**src/rtl/ri_cpu_mc_if.sv**
```systemverilog
// Instruction-fetch bus between the multi-cycle core and its instruction memory.
// The core holds the request and word address steady until the memory answers
// with valid data.
interface ri_cpu_mc_if #(
    parameter int IMEM_AW = 6
);
    logic               imem_req;
    logic [IMEM_AW-1:0] imem_addr;
    logic [31:0]        imem_rdata;
    logic               imem_valid;

    modport master (
        output imem_req,
        output imem_addr,
        input  imem_rdata,
        input  imem_valid
    );

    modport slave (
        input  imem_req,
        input  imem_addr,
        output imem_rdata,
        output imem_valid
    );
endinterface

```
**src/rtl/ri_cpu_mc.sv**
```systemverilog
// Multi-cycle MIPS-style R/I-type ALU core.
// Each instruction goes IF -> ID -> EX -> WB. An illegal instruction parks the
// core in HALT until reset. The debug port reads the register file
// combinationally and sees a same-cycle WB write (write-first).
module ri_cpu_mc #(
    parameter int              PC_W     = 32,
    parameter int              IMEM_AW  = 6,
    parameter logic [PC_W-1:0] RESET_PC = '0
) (
    input  logic              clk,
    input  logic              rst,
    ri_cpu_mc_if.master       imem,
    output logic [PC_W-1:0]   pc,
    output logic [31:0]       inst_code,
    output logic [31:0]       alu_f,
    output logic              fr_zf,
    output logic              fr_of,
    output logic              retire,
    output logic              halt,
    input  logic [4:0]        dbg_addr,
    output logic [31:0]       dbg_data
);

    typedef enum logic [2:0] {S_IF, S_ID, S_EX, S_WB, S_HALT} state_t;
    typedef enum logic [2:0] {OP_AND, OP_OR, OP_XOR, OP_NOR,
                              OP_ADD, OP_SUB, OP_SLT, OP_SLL} alu_op_t;

    state_t          state_reg;
    logic [PC_W-1:0] pc_reg;
    logic [31:0]     ir_reg;
    logic [31:0]     a_reg;
    logic [31:0]     b_reg;
    alu_op_t         op_reg;
    logic [4:0]      dest_reg;
    logic [31:0]     alu_f_reg;
    logic            zf_reg;
    logic            of_reg;
    logic            halt_reg;

    // Architectural registers $1..$31; $0 is not stored and always reads zero.
    logic [31:0]     rf [1:31];

    logic            wr_en;
    logic [31:0]     rs_val;
    logic [31:0]     rt_val;
    logic            dec_legal;
    alu_op_t         dec_op;
    logic [31:0]     dec_a;
    logic [31:0]     dec_b;
    logic [4:0]      dec_dest;
    logic [31:0]     alu_res;
    logic            alu_ovf;

    // Field aliases of the instruction register.
    logic [5:0]      opcode;
    logic [5:0]      func;
    logic [4:0]      rs;
    logic [4:0]      rt;
    logic [4:0]      rd;
    logic [4:0]      shamt;
    logic [15:0]     imm;

    assign opcode = ir_reg[31:26];
    assign rs     = ir_reg[25:21];
    assign rt     = ir_reg[20:16];
    assign rd     = ir_reg[15:11];
    assign shamt  = ir_reg[10:6];
    assign func   = ir_reg[5:0];
    assign imm    = ir_reg[15:0];

    // A reset in the WB cycle suppresses both the write and the retire pulse.
    assign wr_en = (state_reg == S_WB) && !rst && (dest_reg != 5'd0);

    // Register-file write port: one register per generate slot.
    genvar gi;
    generate
        for (gi = 1; gi < 32; gi++) begin : g_rf
            // Register gi clears on reset and takes the WB result when addressed.
            always_ff @(posedge clk) begin
                if (rst) begin
                    rf[gi] <= '0;
                end else if (wr_en && (dest_reg == 5'(gi))) begin
                    rf[gi] <= alu_f_reg;
                end
            end
        end
    endgenerate

    // Register-file read ports: rs/rt for decode, write-first debug port.
    always_comb begin
        rs_val   = (rs == 5'd0) ? 32'd0 : rf[rs];
        rt_val   = (rt == 5'd0) ? 32'd0 : rf[rt];
        dbg_data = 32'd0;
        if (dbg_addr != 5'd0) begin
            if (wr_en && (dbg_addr == dest_reg)) begin
                dbg_data = alu_f_reg;
            end else begin
                dbg_data = rf[dbg_addr];
            end
        end
    end

    // Decode the instruction register into ALU op, operands and destination.
    always_comb begin
        dec_legal = 1'b1;
        dec_op    = OP_ADD;
        dec_dest  = rt;
        dec_a     = rs_val;
        dec_b     = {{16{imm[15]}}, imm};
        case (opcode)
            6'b000000: begin
                dec_dest = rd;
                dec_b    = rt_val;
                case (func)
                    6'b100000: dec_op = OP_ADD;
                    6'b100010: dec_op = OP_SUB;
                    6'b100100: dec_op = OP_AND;
                    6'b100101: dec_op = OP_OR;
                    6'b100110: dec_op = OP_XOR;
                    6'b100111: dec_op = OP_NOR;
                    6'b101010: dec_op = OP_SLT;
                    6'b000000: begin
                        // sll shifts rt, so rt moves to the A side and shamt to B.
                        dec_op = OP_SLL;
                        dec_a  = rt_val;
                        dec_b  = {27'd0, shamt};
                    end
                    default:   dec_legal = 1'b0;
                endcase
            end
            6'b001000: dec_op = OP_ADD;
            6'b001010: dec_op = OP_SLT;
            6'b001100: begin dec_op = OP_AND; dec_b = {16'd0, imm}; end
            6'b001101: begin dec_op = OP_OR;  dec_b = {16'd0, imm}; end
            6'b001110: begin dec_op = OP_XOR; dec_b = {16'd0, imm}; end
            default:   dec_legal = 1'b0;
        endcase
    end

    // ALU: result and signed overflow (overflow only meaningful for add/sub).
    always_comb begin
        alu_res = 32'd0;
        alu_ovf = 1'b0;
        case (op_reg)
            OP_AND: alu_res = a_reg & b_reg;
            OP_OR:  alu_res = a_reg | b_reg;
            OP_XOR: alu_res = a_reg ^ b_reg;
            OP_NOR: alu_res = ~(a_reg | b_reg);
            OP_ADD: begin
                alu_res = a_reg + b_reg;
                alu_ovf = (a_reg[31] == b_reg[31]) && (alu_res[31] != a_reg[31]);
            end
            OP_SUB: begin
                alu_res = a_reg - b_reg;
                alu_ovf = (a_reg[31] != b_reg[31]) && (alu_res[31] != a_reg[31]);
            end
            OP_SLT: alu_res = {31'd0, $signed(a_reg) < $signed(b_reg)};
            OP_SLL: alu_res = a_reg << b_reg[4:0];
            default: alu_res = 32'd0;
        endcase
    end

    // Control FSM with its datapath registers; reset overrides every state.
    always_ff @(posedge clk) begin
        if (rst) begin
            state_reg <= S_IF;
            pc_reg    <= RESET_PC;
            ir_reg    <= '0;
            a_reg     <= '0;
            b_reg     <= '0;
            op_reg    <= OP_AND;
            dest_reg  <= '0;
            alu_f_reg <= '0;
            zf_reg    <= 1'b0;
            of_reg    <= 1'b0;
            halt_reg  <= 1'b0;
        end else begin
            case (state_reg)
                S_IF: begin
                    if (imem.imem_valid) begin
                        ir_reg    <= imem.imem_rdata;
                        pc_reg    <= pc_reg + PC_W'(4);
                        state_reg <= S_ID;
                    end
                end
                S_ID: begin
                    if (!dec_legal) begin
                        halt_reg  <= 1'b1;
                        state_reg <= S_HALT;
                    end else begin
                        a_reg     <= dec_a;
                        b_reg     <= dec_b;
                        op_reg    <= dec_op;
                        dest_reg  <= dec_dest;
                        state_reg <= S_EX;
                    end
                end
                S_EX: begin
                    alu_f_reg <= alu_res;
                    zf_reg    <= (alu_res == 32'd0);
                    of_reg    <= alu_ovf;
                    state_reg <= S_WB;
                end
                S_WB:    state_reg <= S_IF;
                S_HALT:  state_reg <= S_HALT;
                default: state_reg <= S_IF;
            endcase
        end
    end

    // Request and retire are gated by rst so neither shows during a reset cycle.
    assign imem.imem_req  = (state_reg == S_IF) && !rst;
    assign imem.imem_addr = pc_reg[IMEM_AW+1:2];
    assign retire         = (state_reg == S_WB) && !rst;
    assign pc             = pc_reg;
    assign inst_code      = ir_reg;
    assign alu_f          = alu_f_reg;
    assign fr_zf          = zf_reg;
    assign fr_of          = of_reg;
    assign halt           = halt_reg;

endmodule

```
**src/flat_wrapper.sv**
```systemverilog
// flat-port wrapper written by rule: the top's interface ports become plain ports
module ri_cpu_mc_flat 
#(
    parameter int              PC_W     = 32,
    parameter int              IMEM_AW  = 6,
    parameter logic [PC_W-1:0] RESET_PC = '0
)
  (clk, rst, pc, inst_code, alu_f, fr_zf, fr_of, retire, halt, dbg_addr, dbg_data, imem_imem_req, imem_imem_addr, imem_imem_rdata, imem_imem_valid);
  ri_cpu_mc_if #(.IMEM_AW(IMEM_AW)) imem_i ();
  input  logic clk;
  input  logic rst;
  output logic [PC_W-1:0] pc;
  output logic [31:0] inst_code;
  output logic [31:0] alu_f;
  output logic fr_zf;
  output logic fr_of;
  output logic retire;
  output logic halt;
  input  logic [4:0] dbg_addr;
  output logic [31:0] dbg_data;
  output wire logic [$bits(imem_i.imem_req)-1:0] imem_imem_req;
  output wire logic [$bits(imem_i.imem_addr)-1:0] imem_imem_addr;
  input wire logic [$bits(imem_i.imem_rdata)-1:0] imem_imem_rdata;
  input wire logic [$bits(imem_i.imem_valid)-1:0] imem_imem_valid;
  assign imem_imem_req = imem_i.imem_req;
  assign imem_imem_addr = imem_i.imem_addr;
  assign imem_i.imem_rdata = imem_imem_rdata;
  assign imem_i.imem_valid = imem_imem_valid;
  ri_cpu_mc #(.PC_W(PC_W), .IMEM_AW(IMEM_AW), .RESET_PC(RESET_PC)) u_core (.clk(clk), .rst(rst), .imem(imem_i), .pc(pc), .inst_code(inst_code), .alu_f(alu_f), .fr_zf(fr_zf), .fr_of(fr_of), .retire(retire), .halt(halt), .dbg_addr(dbg_addr), .dbg_data(dbg_data));
endmodule
```
**config.mk**
```make
export PLATFORM = ihp-sg13g2
export DESIGN_NAME = ri_cpu_mc_flat
export DESIGN_NICKNAME = d
export VERILOG_FILES = /design/src/rtl/ri_cpu_mc_if.sv /design/src/rtl/ri_cpu_mc.sv /design/src/flat_wrapper.sv
export SDC_FILE = /design/constraint.sdc
export NUM_CORES = 2
export LEC_CHECK = 0
export BUFFER_PORTS_ARGS = -buffer_cell sg13g2_buf_4
export CORE_ASPECT_RATIO = 0.75
export CORE_MARGIN = 22
export CORE_UTILIZATION = 69
export DETAILED_ROUTE_END_ITERATION = 8
export MAX_ROUTING_LAYER = Metal4
export PLACE_DENSITY = 0.9
export SETUP_SLACK_MARGIN = 0.2
export SYNTH_ARGS = -nofsm -noshare
export SYNTH_HDL_FRONTEND = slang
export SYNTH_SLANG_ARGS = --single-unit
```
**constraint.sdc**
```tcl
create_clock -name clk -period 7.5 [get_ports clk]
set_clock_uncertainty 0.2 [all_clocks]
set_input_delay 0.75 -clock clk [delete_from_list [all_inputs] [get_ports clk]]
set_output_delay 0.75 -clock clk [all_outputs]
set_load 0.1 [all_outputs]
```
Word level (Yosys, flattened, before mapping):

Memories as Yosys holds them, arrays and structs flattened. A register that Yosys moved wholly into a read port is not among the register bits.
Cells that the tools add are included.

* register bits after elaboration: 174
* bits in writable memories: 992
* input bits: 40
* output and inout port bits: 139
* word-level logic and storage cells: 314
* memories kept: 1

* $add $sub $neg: 3
* $lt $le $gt $ge: 1
* equal/unequal tests: 60
* shifts and indexed selects: 1
* muxes and demuxes: 148
* bitwise operators: 36
* reductions and logical operators: 53

Memory list
* u_core.rf: words 31, bits a word 32, read ports 3, clocked after Yosys merged registers in 2, wr ports 31, RTL line ri_cpu_mc.sv:41 `logic [31:0] rf [1:31];`

Operators by type and width (count)
* 2-to-1 mux 32 bit: 38
* one-hot mux 32 bit (8 select lines): 1
* 2-to-1 mux 1 bit: 96
* == test 5 bit (second input constant): 16
* one-hot mux 32 bit (2 select lines): 1
* == test 6 bit (second input constant): 7
* == test 5 x 4 -> 1 bit (second input constant): 8
* logical AND 1 bit: 37
* adder 32 x 3 -> 32 bit (second input constant): 1
* adder 32 bit: 1
* AND 32 bit: 1
* logical NOT 32 bit: 1
* less-than comparator 32 bit: 1
* inverter 32 bit: 1
* OR 32 bit: 1
* left shift 32 x 5 -> 32 bit: 1
* subtractor 32 bit: 1
* XOR 32 bit: 1
* OR 1 bit: 31
* == test 6 x 4 -> 1 bit (second input constant): 5
* 2-to-1 mux 5 bit: 5
* one-hot mux 3 bit (7 select lines): 1
* == test 5 x 3 -> 1 bit (second input constant): 4
* == test 3 bit (second input constant): 5
* 22 further kinds: 37

Logic depth before layout (Yosys ltp):

* depth in word-level cells: 8
* depth in mapped cells: 21
* depth with buffers taken out: 14

Worst setup path before layout:

No wires, ideal clock.

* kind: input-to-output
* start: input dbg_addr[2]
* end: output dbg_data[30]
* arrival time: 2.855 ns
* data required time: 6.550 ns
* path slack: 3.695 ns
* cell stages on the path: 8
* buffers on the path: 4
* cells stage by stage: buf_1 > buf_1 > buf_1 > buf_1 > mux4_1 > mux4_1 > a21oi_1 > o21ai_1

* cells in the longest elaborated chain, start to end: 4
* elaborated cells on any way between the ends: 6
* those cells by class: 1 x eq/ne; 2 x mux; 2 x reduce/logical; 1 x memory

Ends and longest elaborated chain
* start, declared: RTL line flat_wrapper.sv:19 `input logic [4:0] dbg_addr;`
* branches (longest 3 deep; another with memory read (31 x 32 bit))
* 2-to-1 mux 32 bit *: RTL line ri_cpu_mc.sv:94 `if (dbg_addr != 5'd0) begin`
* end, declared: RTL line flat_wrapper.sv:20 `output logic [31:0] dbg_data;`

Mark *: on every way between the ends.

Final worst setup path:

* start: input dbg_addr[1]
* end: output dbg_data[21]

Same word-level chain as after synthesis.

==> results.json <==
{
  "outcome": "complete, but fails checks",
  "violations": "fanout limit",
  "largest_register_ff_count": 992,
  "hold_path_class": "reg2reg",
  "period_minus_slack_ns": 4.885,
  "worst_setup_path_end_kind": "primary output",
  "synth_flop_cell": "dfrbpq_1",
  "grt.overflow.total": 0,
  "fin_ws_ns": 2.615,
  "antenna_left": 0,
  "timing.rr.start": "u_core.a_reg[13]$_SDFFE_PP0P_",
  "hold_viol_final": 0,
  "holdBufCountCts": 0,
  "crit_chain": "buf_4 -> buf_1 -> buf_1 -> buf_1 -> buf_1 -> buf_1 -> mux4_1 -> mux2_1 -> nand2_1 -> o21ai_1 -> o21ai_1 -> o21ai_1 -> buf_4",
  "path_delay_family": "buffers and inverters",
  "grt_use_metal3_pct": 34.48,
  "max_freq_mhz": 204.7,
  "worst-path-buf-inv": 7,
  "grt_pass1_wl_mm": 701.6,
  "htreeDepth": 5,
  "regMostFlops": "u_core.rf",
  "ys_ff_latch": 1174,
  "antenna_found_initial": 0,
  "ios": 179,
  "syn_inst": 10300,
  "p_clk_share_pct": 36.3,
  "die_y_um": 457.4,
  "grt_pass1_vias": 82070,
  "gp_congestion": 0.7626,
  "drive_gt1_share_pct": 3.654,
  "worstReg2RegEnd": "u_core.fr_zf$_SDFFE_PP0P_",
  "start_kind": "input pin",
  "power.switching_mw": 3.605,
  "postCtsResizedCells": 0,
  "busiest_layer": "Metal2",
  "period_share_pct": 65.13,
  "syn_avg_cell_area_um2": 15.26,
  "grtUsageTotal_pct": 30.73,
  "tritoncts": "built",
  "yosysWarnings": 2,
  "dieArea_um2": 272200,
  "crit_slowest_cell": "o21ai_1",
  "final_cell_mix": "nand2_1, o21ai_1, buf_1, dfrbpq_1, tiehi",
  "hpwl_mm": 345.9,
  "cp.required_ns": 6.55,
  "num_antenna_cells": 0,
  "pwr_density_cell_nw_per_um2": 100.5,
  "synthTopCellsByArea": "dfrbpq_1, mux4_1, nand2_1",
  "drt-total-wl_mm": 491.1,
  "cts_setup_buffers": 0,
  "area_growth_pct": 8.689,
  "drc": 0,
  "post-place-ws_ns": 3.030,
  "yosys.area.top_type": "dfrbpq_1",
  "design.core.area_um2": 227000,
  "vias": 90120,
  "cts_sinks": 1174,
  "worstPathArrival_ns": 3.93,
  "synthDistinctLibCells": 39,
  "num_rows": 109,
  "setup_viol": 0,
  "ys_seq_area_share_pct": 36.59,
  "dr.pass1.iters": 8,
  "clk_path_buf_depth": 4,
  "timing.hold.ws_ns": 0.09426,
  "seq_power_share_pct": 50.2,
  "wl_per_cell_um": 44.63,
  "p_sw_share_pct": 21.00,
  "start_util_pct": 69.24,
  "p_comb_share_pct": 13.5,
  "hold_path_end": "u_core.fr_zf$_SDFFE_PP0P_",
  "cts_buffers": 196,
  "min_path_cells": 2,
  "min_from": "u_core.fr_zf$_SDFFE_PP0P_",
  "dr.first_iter.drc_count": 12990,
  "grt_start_max_net_pins": 17,
  "taps": 0,
  "p_int_mw": 13.56,
  "cpMostUsedCell": "buf_1",
  "stdcell_count": 11000,
  "vdd_drop_max_v": 0.007951,
  "clkSlewWorstSetupHoldPaths_ns": 0.02,
  "port_buffers": 176,
  "die_x_um": 595.2,
  "syn_area_um2": 157200,
  "critical_path_class": "in2out",
  "tightest_slew_ns": 0.9162,
  "clockRootBuffer": "buf_16",
  "metal4_usage_pct": 6.430,
  "leakagePower_nw": 4757,
  "slew_headroom_pct": 63.46,
  "metal2_usage_pct": 50.36,
  "fin_nets": 11030,
  "maxSlewViolCount": 0,
  "drv_fanout": 1,
  "clk-insertion-delay-late_ns": 0.45,
  "cp_max_fo": 8,
  "drt-vias-per-instance": 8.192,
  "finalSetupTns_ns": 0,
  "ff2ff_path_depth": 15,
  "final_common_cell": "nand2_1",
  "synth_top_area_share_pct": 36.59,
  "rsz0062_at_grt": "no",
  "cap_violations": 0,
  "crit_path_max_incr_delay_ns": 0.40,
  "r2r_setup_slack_ns": 3.29,
  "post-place-cells": 10790
}
[worst reg2reg max path: stages, from the launching register on]
cell and delay, ns:
dfrbpq_1 0.27, buf_1 0.25, xor2_1 0.23, nor2_1 0.13, nand2_1 0.12, a221oi_1 0.50, o21ai_1 0.22, o21ai_1 0.15
nand3_1 0.21, a221oi_1 0.39, a22oi_1 0.15, a221oi_1 0.62, nand4_1 0.21, nor4_1 0.20, nand4_1 0.19, o21ai_1 0.06
[power by group through the flow]
stage / clock (mW) / combinational [mW] / sequential (mW)
finish: 6.23 / 2.33 / 8.61
global route: 6.36 / 2.37 / 8.61
CTS: 6.11 / 2.19 / 8.61
detailed placement: 0 / 2.14 / 8.68
global placement: 0 / 2.09 / 8.68
floorplan: 0 / 1.60 / 8.71
[area by class of cell]
cell class | count | area, µm²
tie | 1176 | 8535
multi-input combinational | 6850 | 82690
clock inverter | 1 | 7.258
inverter | 107 | 582.4
timing repair buffer | 1485 | 12050
sequential | 1174 | 57510
fill | 8416 | 56180
clock buffer | 209 | 9480
[cell families (layout without fill, tap and decap cells)]
group / count (synthesis) / in the layout / share of synthesized area (%)
AOI/OAI and AO/OA: 2169 / 2169 / 13.55
other: 2 / 1176 / 0.009234
buffers and inverters: 2277 / 1802 / 10.81
DFF: 1174 / 1174 / 36.59
and+or+nand+nor: 3471 / 3471 / 17.26
xor gates and xnor gates: 96 / 96 / 0.8864
muxes: 1114 / 1114 / 20.89
[stage by stage]
step	power (mW)	instance area (µm²)	util, %
after floorplan	10.30	165700	-
after global placement	10.77	161400	71.08
after detailed placement	10.82	161400	71.08
after CTS	16.91	170900	75.26
after global routing	17.34	170900	75.26
final	17.17	170900	75.26
[worst max path at each step]
stage,startpoint,cells past startpoint,to,slack (ns)
floorplan,dbg_addr[2],8,dbg_data[30],3.69
finish,dbg_addr[1],13,dbg_data[21],2.62
CTS,dbg_addr[1],13,dbg_data[21],2.85
global route,dbg_addr[1],13,dbg_data[21],2.65
global placement,dbg_addr[1],12,dbg_data[21],3.10
detailed placement,dbg_addr[1],13,dbg_data[21],3.03
[Yosys cell counts, types with 2 or more instances]
cell type and count:
nand3b_1 8, o21ai_1 1342, buf_4 26, dfrbpq_1 1174, buf_2 98, nor2b_1 138
or3_1 10, xor2_1 49, or2_1 32, nand2_1 2310, nand3_1 80, nor2b_2 3
nand4_1 46, nor2_1 387, buf_1 2031, nand2b_1 142, and4_1 20, a22oi_1 127
mux4_1 633, mux2_1 481, nor4_2 5, a21oi_1 430, and3_1 19, or4_1 11
nor4_1 30, buf_16 2, and2_1 85, buf_8 13, nor2_2 4, a221oi_1 232
inv_1 107, nor3_2 2, xnor2_1 47, nor3_1 138, a21o_1 37
[metal layers]
metal | wire length [µm] | part of all wire (%)
Metal4 | 92920 | 19
Metal3 | 212700 | 43
Metal2 | 185400 | 38
Metal5 | 0 | 0
(Power assumes the default switching activity.)
